--- config.mk ---
export PLATFORM = ihp-sg13g2
export DESIGN_NAME = alu_arbiter_flat
export DESIGN_NICKNAME = d
export VERILOG_FILES = /design/src/rtl/alu_pkg.sv /design/src/rtl/alu_arbiter_if.sv /design/src/rtl/alu_rsp_slot.sv /design/src/rtl/alu_arbiter.sv /design/src/flat_wrapper.sv
export SDC_FILE = /design/constraint.sdc
export NUM_CORES = 1
export LEC_CHECK = 0
export ABC_AREA = 1
export BUFFER_PORTS_ARGS = -buffer_cell sg13g2_buf_2
export CORE_ASPECT_RATIO = 1.25
export CORE_MARGIN = 24
export CORE_UTILIZATION = 42
export DETAILED_ROUTE_END_ITERATION = 8
export PLACE_DENSITY = 0.82
export SYNTH_ARGS = -nofsm -noshare
export SYNTH_HDL_FRONTEND = slang
export SYNTH_SLANG_ARGS = --single-unit
--- constraint.sdc ---
create_clock -name clk -period 0.8 [get_ports clk]
set_input_delay 0.12 -clock clk [delete_from_list [all_inputs] [get_ports clk]]
set_output_delay 0.12 -clock clk [all_outputs]
set_load 0.05 [all_outputs]
--- src/rtl/alu_pkg.sv ---
// ---------------------------------------------------------------------------
// alu_pkg
// Shared definitions for the ALU and its arbiter:
//   - default operand/result width and function-code width
//   - ALU function-code constants (RISC-V style funct7[5]:funct3 encoding)
// ---------------------------------------------------------------------------
package alu_pkg;

    localparam int ALU_WIDTH  = 32;
    localparam int ALU_FUNC_W = 4;

    localparam logic [3:0] ALU_ADD  = 4'b0000;
    localparam logic [3:0] ALU_SUB  = 4'b1000;
    localparam logic [3:0] ALU_SLL  = 4'b0001;
    localparam logic [3:0] ALU_SLT  = 4'b0010;
    localparam logic [3:0] ALU_SLTU = 4'b0011;
    localparam logic [3:0] ALU_XOR  = 4'b0100;
    localparam logic [3:0] ALU_SRL  = 4'b0101;
    localparam logic [3:0] ALU_SRA  = 4'b1101;
    localparam logic [3:0] ALU_OR   = 4'b0110;
    localparam logic [3:0] ALU_AND  = 4'b0111;

endpackage

--- src/rtl/alu_arbiter_if.sv ---
// ---------------------------------------------------------------------------
// alu_arbiter_if
// One requester's connection to the ALU arbiter: a valid/ready request
// channel (two operands + function code) and a valid/ready response channel.
//   master : requester side (drives request, consumes response)
//   slave  : arbiter side   (accepts request, produces response)
// ---------------------------------------------------------------------------
interface alu_arbiter_if
    import alu_pkg::*;
#(
    parameter int WIDTH  = ALU_WIDTH,
    parameter int FUNC_W = ALU_FUNC_W
);
    logic              req_valid;
    logic              req_ready;
    logic [WIDTH-1:0]  req_in0;
    logic [WIDTH-1:0]  req_in1;
    logic [FUNC_W-1:0] req_func;
    logic              rsp_valid;
    logic              rsp_ready;
    logic [WIDTH-1:0]  rsp_out;

    modport master (
        output req_valid, req_in0, req_in1, req_func, rsp_ready,
        input  req_ready, rsp_valid, rsp_out
    );

    modport slave (
        input  req_valid, req_in0, req_in1, req_func, rsp_ready,
        output req_ready, rsp_valid, rsp_out
    );
endinterface

--- src/rtl/alu_rsp_slot.sv ---
// ---------------------------------------------------------------------------
// alu_rsp_slot
// One-entry registered response buffer.
// Ports:
//   clk, rst      clock, synchronous active-high reset
//   load          capture din this cycle (arbiter granted this requester)
//   din           ALU result to capture
//   rsp_ready     consumer takes the current entry
//   rsp_valid     entry holds a result
//   rsp_out       the held result
//   free          slot can accept a load this cycle (empty or being drained)
// ---------------------------------------------------------------------------
module alu_rsp_slot #(
    parameter int WIDTH = 32
) (
    input  logic             clk,
    input  logic             rst,
    input  logic             load,
    input  logic [WIDTH-1:0] din,
    input  logic             rsp_ready,
    output logic             rsp_valid,
    output logic [WIDTH-1:0] rsp_out,
    output logic             free
);

    logic             valid_r;
    logic [WIDTH-1:0] data_r;

    // A load wins over a drain so a same-cycle drain+grant keeps valid high.
    always_ff @(posedge clk) begin
        if (rst) begin
            valid_r <= 1'b0;
            data_r  <= '0;
        end else if (load) begin
            valid_r <= 1'b1;
            data_r  <= din;
        end else if (rsp_ready) begin
            valid_r <= 1'b0;
        end else begin
            valid_r <= valid_r;
        end
    end

    assign rsp_valid = valid_r;
    assign rsp_out   = data_r;
    assign free      = ~valid_r | rsp_ready;

endmodule

--- src/rtl/alu_arbiter.sv ---
// ---------------------------------------------------------------------------
// alu_arbiter
// Shares one combinational ALU between two requesters with round-robin
// arbitration and a one-entry registered response slot per requester.
// Ports:
//   clk, rst          clock, synchronous active-high reset
//   p0, p1            requester channels (alu_arbiter_if.slave)
//   alu_in0/alu_in1   operands to the ALU (zero when idle)
//   alu_func          function code to the ALU (ADD when idle)
//   alu_out           combinational ALU result
// Optional build macro ALU_ARB_STATS_EN adds saturating 32-bit counters
//   grant_cnt0, grant_cnt1 (grants per requester) and conflict_cnt
//   (cycles with both requesters eligible).
// ---------------------------------------------------------------------------
module alu_arbiter
    import alu_pkg::*;
#(
    parameter int WIDTH  = ALU_WIDTH,
    parameter int FUNC_W = ALU_FUNC_W
) (
    input  logic              clk,
    input  logic              rst,
    alu_arbiter_if.slave      p0,
    alu_arbiter_if.slave      p1,
    output logic [WIDTH-1:0]  alu_in0,
    output logic [WIDTH-1:0]  alu_in1,
    output logic [FUNC_W-1:0] alu_func,
`ifdef ALU_ARB_STATS_EN
    output logic [31:0]       grant_cnt0,
    output logic [31:0]       grant_cnt1,
    output logic [31:0]       conflict_cnt,
`endif
    input  logic [WIDTH-1:0]  alu_out
);

    logic free0_s, free1_s;
    logic elig0_s, elig1_s, both_s;
    logic grant0_s, grant1_s;
    logic ptr_r;    // 0: requester 0 has priority, 1: requester 1

    // Eligibility and grant; nothing is granted while reset is asserted.
    always_comb begin
        elig0_s  = p0.req_valid & free0_s;
        elig1_s  = p1.req_valid & free1_s;
        both_s   = elig0_s & elig1_s;
        grant0_s = 1'b0;
        grant1_s = 1'b0;
        if (rst) begin
            grant0_s = 1'b0;
            grant1_s = 1'b0;
        end else if (both_s) begin
            grant0_s = ~ptr_r;
            grant1_s = ptr_r;
        end else begin
            grant0_s = elig0_s;
            grant1_s = elig1_s;
        end
    end

    assign p0.req_ready = grant0_s;
    assign p1.req_ready = grant1_s;

    // Priority pointer: hand priority to the loser of a contended grant only.
    always_ff @(posedge clk) begin
        if (rst) begin
            ptr_r <= 1'b0;
        end else if (both_s) begin
            ptr_r <= grant0_s;
        end else begin
            ptr_r <= ptr_r;
        end
    end

    // ALU operand mux: granted request's fields, zeros/ADD when idle.
    always_comb begin
        alu_in0  = '0;
        alu_in1  = '0;
        alu_func = FUNC_W'(ALU_ADD);
        if (grant0_s) begin
            alu_in0  = p0.req_in0;
            alu_in1  = p0.req_in1;
            alu_func = p0.req_func;
        end else if (grant1_s) begin
            alu_in0  = p1.req_in0;
            alu_in1  = p1.req_in1;
            alu_func = p1.req_func;
        end else begin
            alu_in0  = '0;
            alu_in1  = '0;
            alu_func = FUNC_W'(ALU_ADD);
        end
    end

    alu_rsp_slot #(.WIDTH(WIDTH)) u_slot0 (
        .clk       (clk),
        .rst       (rst),
        .load      (grant0_s),
        .din       (alu_out),
        .rsp_ready (p0.rsp_ready),
        .rsp_valid (p0.rsp_valid),
        .rsp_out   (p0.rsp_out),
        .free      (free0_s)
    );

    alu_rsp_slot #(.WIDTH(WIDTH)) u_slot1 (
        .clk       (clk),
        .rst       (rst),
        .load      (grant1_s),
        .din       (alu_out),
        .rsp_ready (p1.rsp_ready),
        .rsp_valid (p1.rsp_valid),
        .rsp_out   (p1.rsp_out),
        .free      (free1_s)
    );

`ifdef ALU_ARB_STATS_EN
    localparam logic [31:0] CNT_MAX = 32'hFFFF_FFFF;

    logic [31:0] grant_cnt0_r, grant_cnt1_r, conflict_cnt_r;

    // Saturating grant/conflict counters.
    always_ff @(posedge clk) begin
        if (rst) begin
            grant_cnt0_r   <= 32'd0;
            grant_cnt1_r   <= 32'd0;
            conflict_cnt_r <= 32'd0;
        end else begin
            if (grant0_s && (grant_cnt0_r != CNT_MAX)) begin
                grant_cnt0_r <= grant_cnt0_r + 32'd1;
            end else begin
                grant_cnt0_r <= grant_cnt0_r;
            end
            if (grant1_s && (grant_cnt1_r != CNT_MAX)) begin
                grant_cnt1_r <= grant_cnt1_r + 32'd1;
            end else begin
                grant_cnt1_r <= grant_cnt1_r;
            end
            if (both_s && (conflict_cnt_r != CNT_MAX)) begin
                conflict_cnt_r <= conflict_cnt_r + 32'd1;
            end else begin
                conflict_cnt_r <= conflict_cnt_r;
            end
        end
    end

    assign grant_cnt0   = grant_cnt0_r;
    assign grant_cnt1   = grant_cnt1_r;
    assign conflict_cnt = conflict_cnt_r;
`endif

endmodule

--- src/flat_wrapper.sv ---
// flat-port wrapper written by rule: the top's interface ports become plain ports
module alu_arbiter_flat import alu_pkg::*;
#(
    parameter int WIDTH  = ALU_WIDTH,
    parameter int FUNC_W = ALU_FUNC_W
)
  (clk, rst, alu_in0, alu_in1, alu_func, alu_out, p0_req_valid, p0_req_in0, p0_req_in1, p0_req_func, p0_rsp_ready, p0_req_ready, p0_rsp_valid, p0_rsp_out, p1_req_valid, p1_req_in0, p1_req_in1, p1_req_func, p1_rsp_ready, p1_req_ready, p1_rsp_valid, p1_rsp_out);
  alu_arbiter_if #(.WIDTH(WIDTH), .FUNC_W(FUNC_W)) p0_i ();
  alu_arbiter_if #(.WIDTH(WIDTH), .FUNC_W(FUNC_W)) p1_i ();
  input  logic clk;
  input  logic rst;
  output logic [WIDTH-1:0] alu_in0;
  output logic [WIDTH-1:0] alu_in1;
  output logic [FUNC_W-1:0] alu_func;
  input  logic [WIDTH-1:0] alu_out;
  input wire logic [$bits(p0_i.req_valid)-1:0] p0_req_valid;
  input wire logic [$bits(p0_i.req_in0)-1:0] p0_req_in0;
  input wire logic [$bits(p0_i.req_in1)-1:0] p0_req_in1;
  input wire logic [$bits(p0_i.req_func)-1:0] p0_req_func;
  input wire logic [$bits(p0_i.rsp_ready)-1:0] p0_rsp_ready;
  output wire logic [$bits(p0_i.req_ready)-1:0] p0_req_ready;
  output wire logic [$bits(p0_i.rsp_valid)-1:0] p0_rsp_valid;
  output wire logic [$bits(p0_i.rsp_out)-1:0] p0_rsp_out;
  input wire logic [$bits(p1_i.req_valid)-1:0] p1_req_valid;
  input wire logic [$bits(p1_i.req_in0)-1:0] p1_req_in0;
  input wire logic [$bits(p1_i.req_in1)-1:0] p1_req_in1;
  input wire logic [$bits(p1_i.req_func)-1:0] p1_req_func;
  input wire logic [$bits(p1_i.rsp_ready)-1:0] p1_rsp_ready;
  output wire logic [$bits(p1_i.req_ready)-1:0] p1_req_ready;
  output wire logic [$bits(p1_i.rsp_valid)-1:0] p1_rsp_valid;
  output wire logic [$bits(p1_i.rsp_out)-1:0] p1_rsp_out;
  assign p0_i.req_valid = p0_req_valid;
  assign p0_i.req_in0 = p0_req_in0;
  assign p0_i.req_in1 = p0_req_in1;
  assign p0_i.req_func = p0_req_func;
  assign p0_i.rsp_ready = p0_rsp_ready;
  assign p0_req_ready = p0_i.req_ready;
  assign p0_rsp_valid = p0_i.rsp_valid;
  assign p0_rsp_out = p0_i.rsp_out;
  assign p1_i.req_valid = p1_req_valid;
  assign p1_i.req_in0 = p1_req_in0;
  assign p1_i.req_in1 = p1_req_in1;
  assign p1_i.req_func = p1_req_func;
  assign p1_i.rsp_ready = p1_rsp_ready;
  assign p1_req_ready = p1_i.req_ready;
  assign p1_rsp_valid = p1_i.rsp_valid;
  assign p1_rsp_out = p1_i.rsp_out;
  alu_arbiter #(.WIDTH(WIDTH), .FUNC_W(FUNC_W)) u_core (.clk(clk), .rst(rst), .p0(p0_i), .p1(p1_i), .alu_in0(alu_in0), .alu_in1(alu_in1), .alu_func(alu_func), .alu_out(alu_out));
endmodule
==> flow_summary_export.csv <==
group,metric,value,unit
grt,grt_pass1_vias,6384,
synth,syn-cell-area,0.008457,mm2
drt,vias_per_cell,5.994,
timing,slew_violations,0,
grt,grt_pass1_wl,51880,um
synth,yosysSeqAreaShare,38.81,%
floorplanning,die_x,174.9,um
critical_path,critical_path_class,"register to primary output",
synth,synth-seq-cells,67,
timing,drv_fanout,1,
synth,yosys.area.top_type_share,38.81,%
worst_hold_path,worstHoldPathType,"input port to register",
power,ir_drop,21.58,mV
timing,finClkSkew,0.005785,ns
place,detailed_place_hpwl,25040,um
grt,grt_max_degree,17,
critical_path,crit_slowest_cell,"dfrbpq_2",
floorplanning,core,0.01964,mm2
cts,clk_latency,0.29,ns
timing,finalHoldViolations,0,
cts,htree_levels,4,
grt,antenna_found_initial,0,
synth,syn_inst,616,
drt,wl,41140,um
timing,setup_tns,-65.79,ns
cts,tritoncts_num_sinks,67,
timing,fin_crit,1.416,ns
place,gp_routability_congestion,0.6376,
timing,tightest_slew,0.1786,ns
synth,synthTopCellsByArea,"dfrbpq_1, nand3_1, nand2_1",
grt,globalRouteOverflowTotal,0,
cts,cts_buffer_depth,2,
power,leakage,0.4305,uW
place,pre_cts_ws,-0.3485,ns
floorplanning,tap_cells,0,
layout,diodes,0,
synth,yosysUniqueCellTypes,17,
layout,drive_above_1_share,50.56,%
critical_path,start_kind,"register",
grt,track_usage,13.28,%
drt,ant_nets,0,
floorplanning,die_area,0.03615,mm2
status,failed_checks,"max-fanout violations, negative setup slack",
job,max-cap-violations,0,
floorplanning,io-pin-count,310,
cts,numCtsBuffers,17,
drt,routedWlPerCell,35.56,um
cts,clkSlewWorstSetupHoldPaths,0.03,ns
critical_path,worst_ep_required_time,0.68,ns
cts,clockRootBuffer,"buf_8",
layout,nNetsFinal,1318,
cts,cts_tree,"built",
floorplanning,die_y,206.7,um
floorplanning,row_count,41,
synth,yosysTopAreaCell,"dfrbpq_1",
place,portBuffers,309,
critical_path,path_cells,"nand2_2, buf_1, nand3_1, buf_8, buf_16, buf_1, nand3_1, nand2_2, buf_8",
drt,dr.pass1.iters,5,
drt,dr_total_vias,6935,
timing,max_freq,706.0,MHz
timing,worst_slack,-0.6164,ns
timing,relSlewSlack,92.88,%
layout,area_growth,100.3,%
timing,grt_setup_unrepaired,"true",
critical_path,cp_max_fo,5,
status,outcome,"complete, but fails checks",
floorplanning,initial_core_util,43.06,%
synth,synth_area_per_cell,13.73,um2
synth,yosysWarnings,1,
critical_path,crit_path_end_kind,"primary output",
power,cellPowerDensity,789.4,mW/mm2
drt,drt-initial-drc-count,706,
place,dp.cells,1067,
timing,timing.final.crit_share,177.0,%
drt,drc,0,
critical_path,slowest_delay,0.19,ns
timing,setup_viol,139,
layout,stdcell_count,1157,
critical_path,worstPathArrival,1.30,ns
layout,fill_cells,573,
-- kinds of logic after synthesis --
group                  count (synthesis)  synth area share (%)
DFF                                   67                 38.81
buffers and inverters                 69                 13.95
and+or+nand+nor                      476                 46.84
AOI/OAI and AO/OA                      3                0.3218
other                                  1               0.08582
-- registers in the layout (all words and copies together), names as in the netlist --
signal	flops
u_core.u_slot0.rsp_out	32
u_core.u_slot1.rsp_out	32
u_core.ptr_r	1
u_core.u_slot0.rsp_valid	1
u_core.u_slot1.rsp_valid	1
-- layer usage --
layer,vias to the layer above,part of all wire (%),track usage (%),wire (um)
Metal5,-,0.015,0,6
Metal4,4,11,2.374,4520
Metal3,504,36,17.55,14960
Metal2,3341,53,35.66,21650
Metal1,3086,-,-,-
-- layout by cell type, fill, tap and decap left out --
| cell type | Yosys | layout |
|---|---|---|
| nand2_2 | 2 | 115 |
| nor2b_2 | 0 | 1 |
| o21ai_1 | 2 | 2 |
| nor2_2 | 1 | 3 |
| dfrbpq_1 | 67 | 59 |
| dfrbpq_2 | 0 | 8 |
| buf_8 | 39 | 155 |
| buf_16 | 0 | 40 |
| a21oi_2 | 0 | 1 |
| buf_2 | 10 | 233 |
| buf_1 | 6 | 54 |
| inv_2 | 2 | 3 |
| nor3_2 | 1 | 1 |
| nor2b_1 | 65 | 64 |
| nand2_1 | 202 | 89 |
| buf_4 | 5 | 23 |
| nand3_1 | 203 | 203 |
| inv_1 | 7 | 17 |
| tiehi | 1 | 67 |
| inv_8 | 0 | 2 |
| dlygate4sd3_1 | 0 | 17 |
-- power breakdown --
part / total [uW] / switching, uW / internal [uW]
Sequential: 4960 / 102 / 4850
Clock: 4380 / 1320 / 3070
Combinational: 4030 / 2040 / 1990
Total: 13400 / 3460 / 9910
-- final timing paths --
| kind | slack (ns) | start | end | cells past startpoint |
|---|---|---|---|---|
| worst min-delay path | 0.01 | alu_out[16] | u_core.u_slot1.rsp_out[16] | 3 |
| worst max register to register | -0.57 | u_core.u_slot1.rsp_valid | u_core.u_slot1.rsp_out[11] | 14 |
| worst max-delay path | -0.62 | u_core.u_slot0.rsp_valid | alu_in1[30] | 9 |
| worst min register to register | 0.36 | u_core.u_slot0.rsp_out[23] | u_core.u_slot0.rsp_out[23] | 3 |
-- critical path: cells and delay by family, from the launching register on --
kind	cells	cell delay [ns]
AND/OR/NAND/NOR	4	0.37
flip-flops	1	0.19
buffers and inverters	5	0.45
-- Yosys cell counts --
master,n
buf_4,5
buf_8,39
tiehi,1
inv_2,2
nor3_2,1
nand3_1,203
dfrbpq_1,67
nor2b_1,65
nand2_1,202
nor2_2,1
a21oi_1,1
buf_2,10
nor2_1,2
nand2_2,2
buf_1,6
o21ai_1,2
inv_1,7
-- layout make-up --
cell class              instances  area, um2  area share (%)
inverters                       9      79.83          0.4714
clock buffers                  19      763.9           4.510
clock inverters                13      70.76          0.4178
flip-flops and latches         67       3297           19.47
multi-input cells             479       4414           26.07
repair buffers                503       7824           46.20
tie cells                      67      486.3           2.871
-- per-stage QoR --
| step | hold WS (ns) | power, uW | area [um2] | util [%] |
|---|---|---|---|---|
| floorplan | 0.2226 | 6726 | 9286 | - |
| global placement | 0.2995 | 7662 | 12580 | 64.04 |
| detailed placement | 0.3031 | 7702 | 12590 | 64.12 |
| CTS | 0.0001703 | 12860 | 15960 | 81.28 |
| global route | 0.003416 | 13720 | 16940 | 86.23 |
| finish | 0.01291 | 13370 | 16940 | 86.23 |
-- repair_timing --
| item | CTS | global route |
|---|---|---|
| setup buffers | 39 | 41 |
| hold endpoints to repair | 16 | 9 |
| setup endpoints to repair | 138 | 166 |
| gates resized for setup | 265 | 143 |
| hold buffers | 11 | 6 |
| pin swaps | 45 | 56 |
No activity file was read; power rests on OpenSTA's default activity.
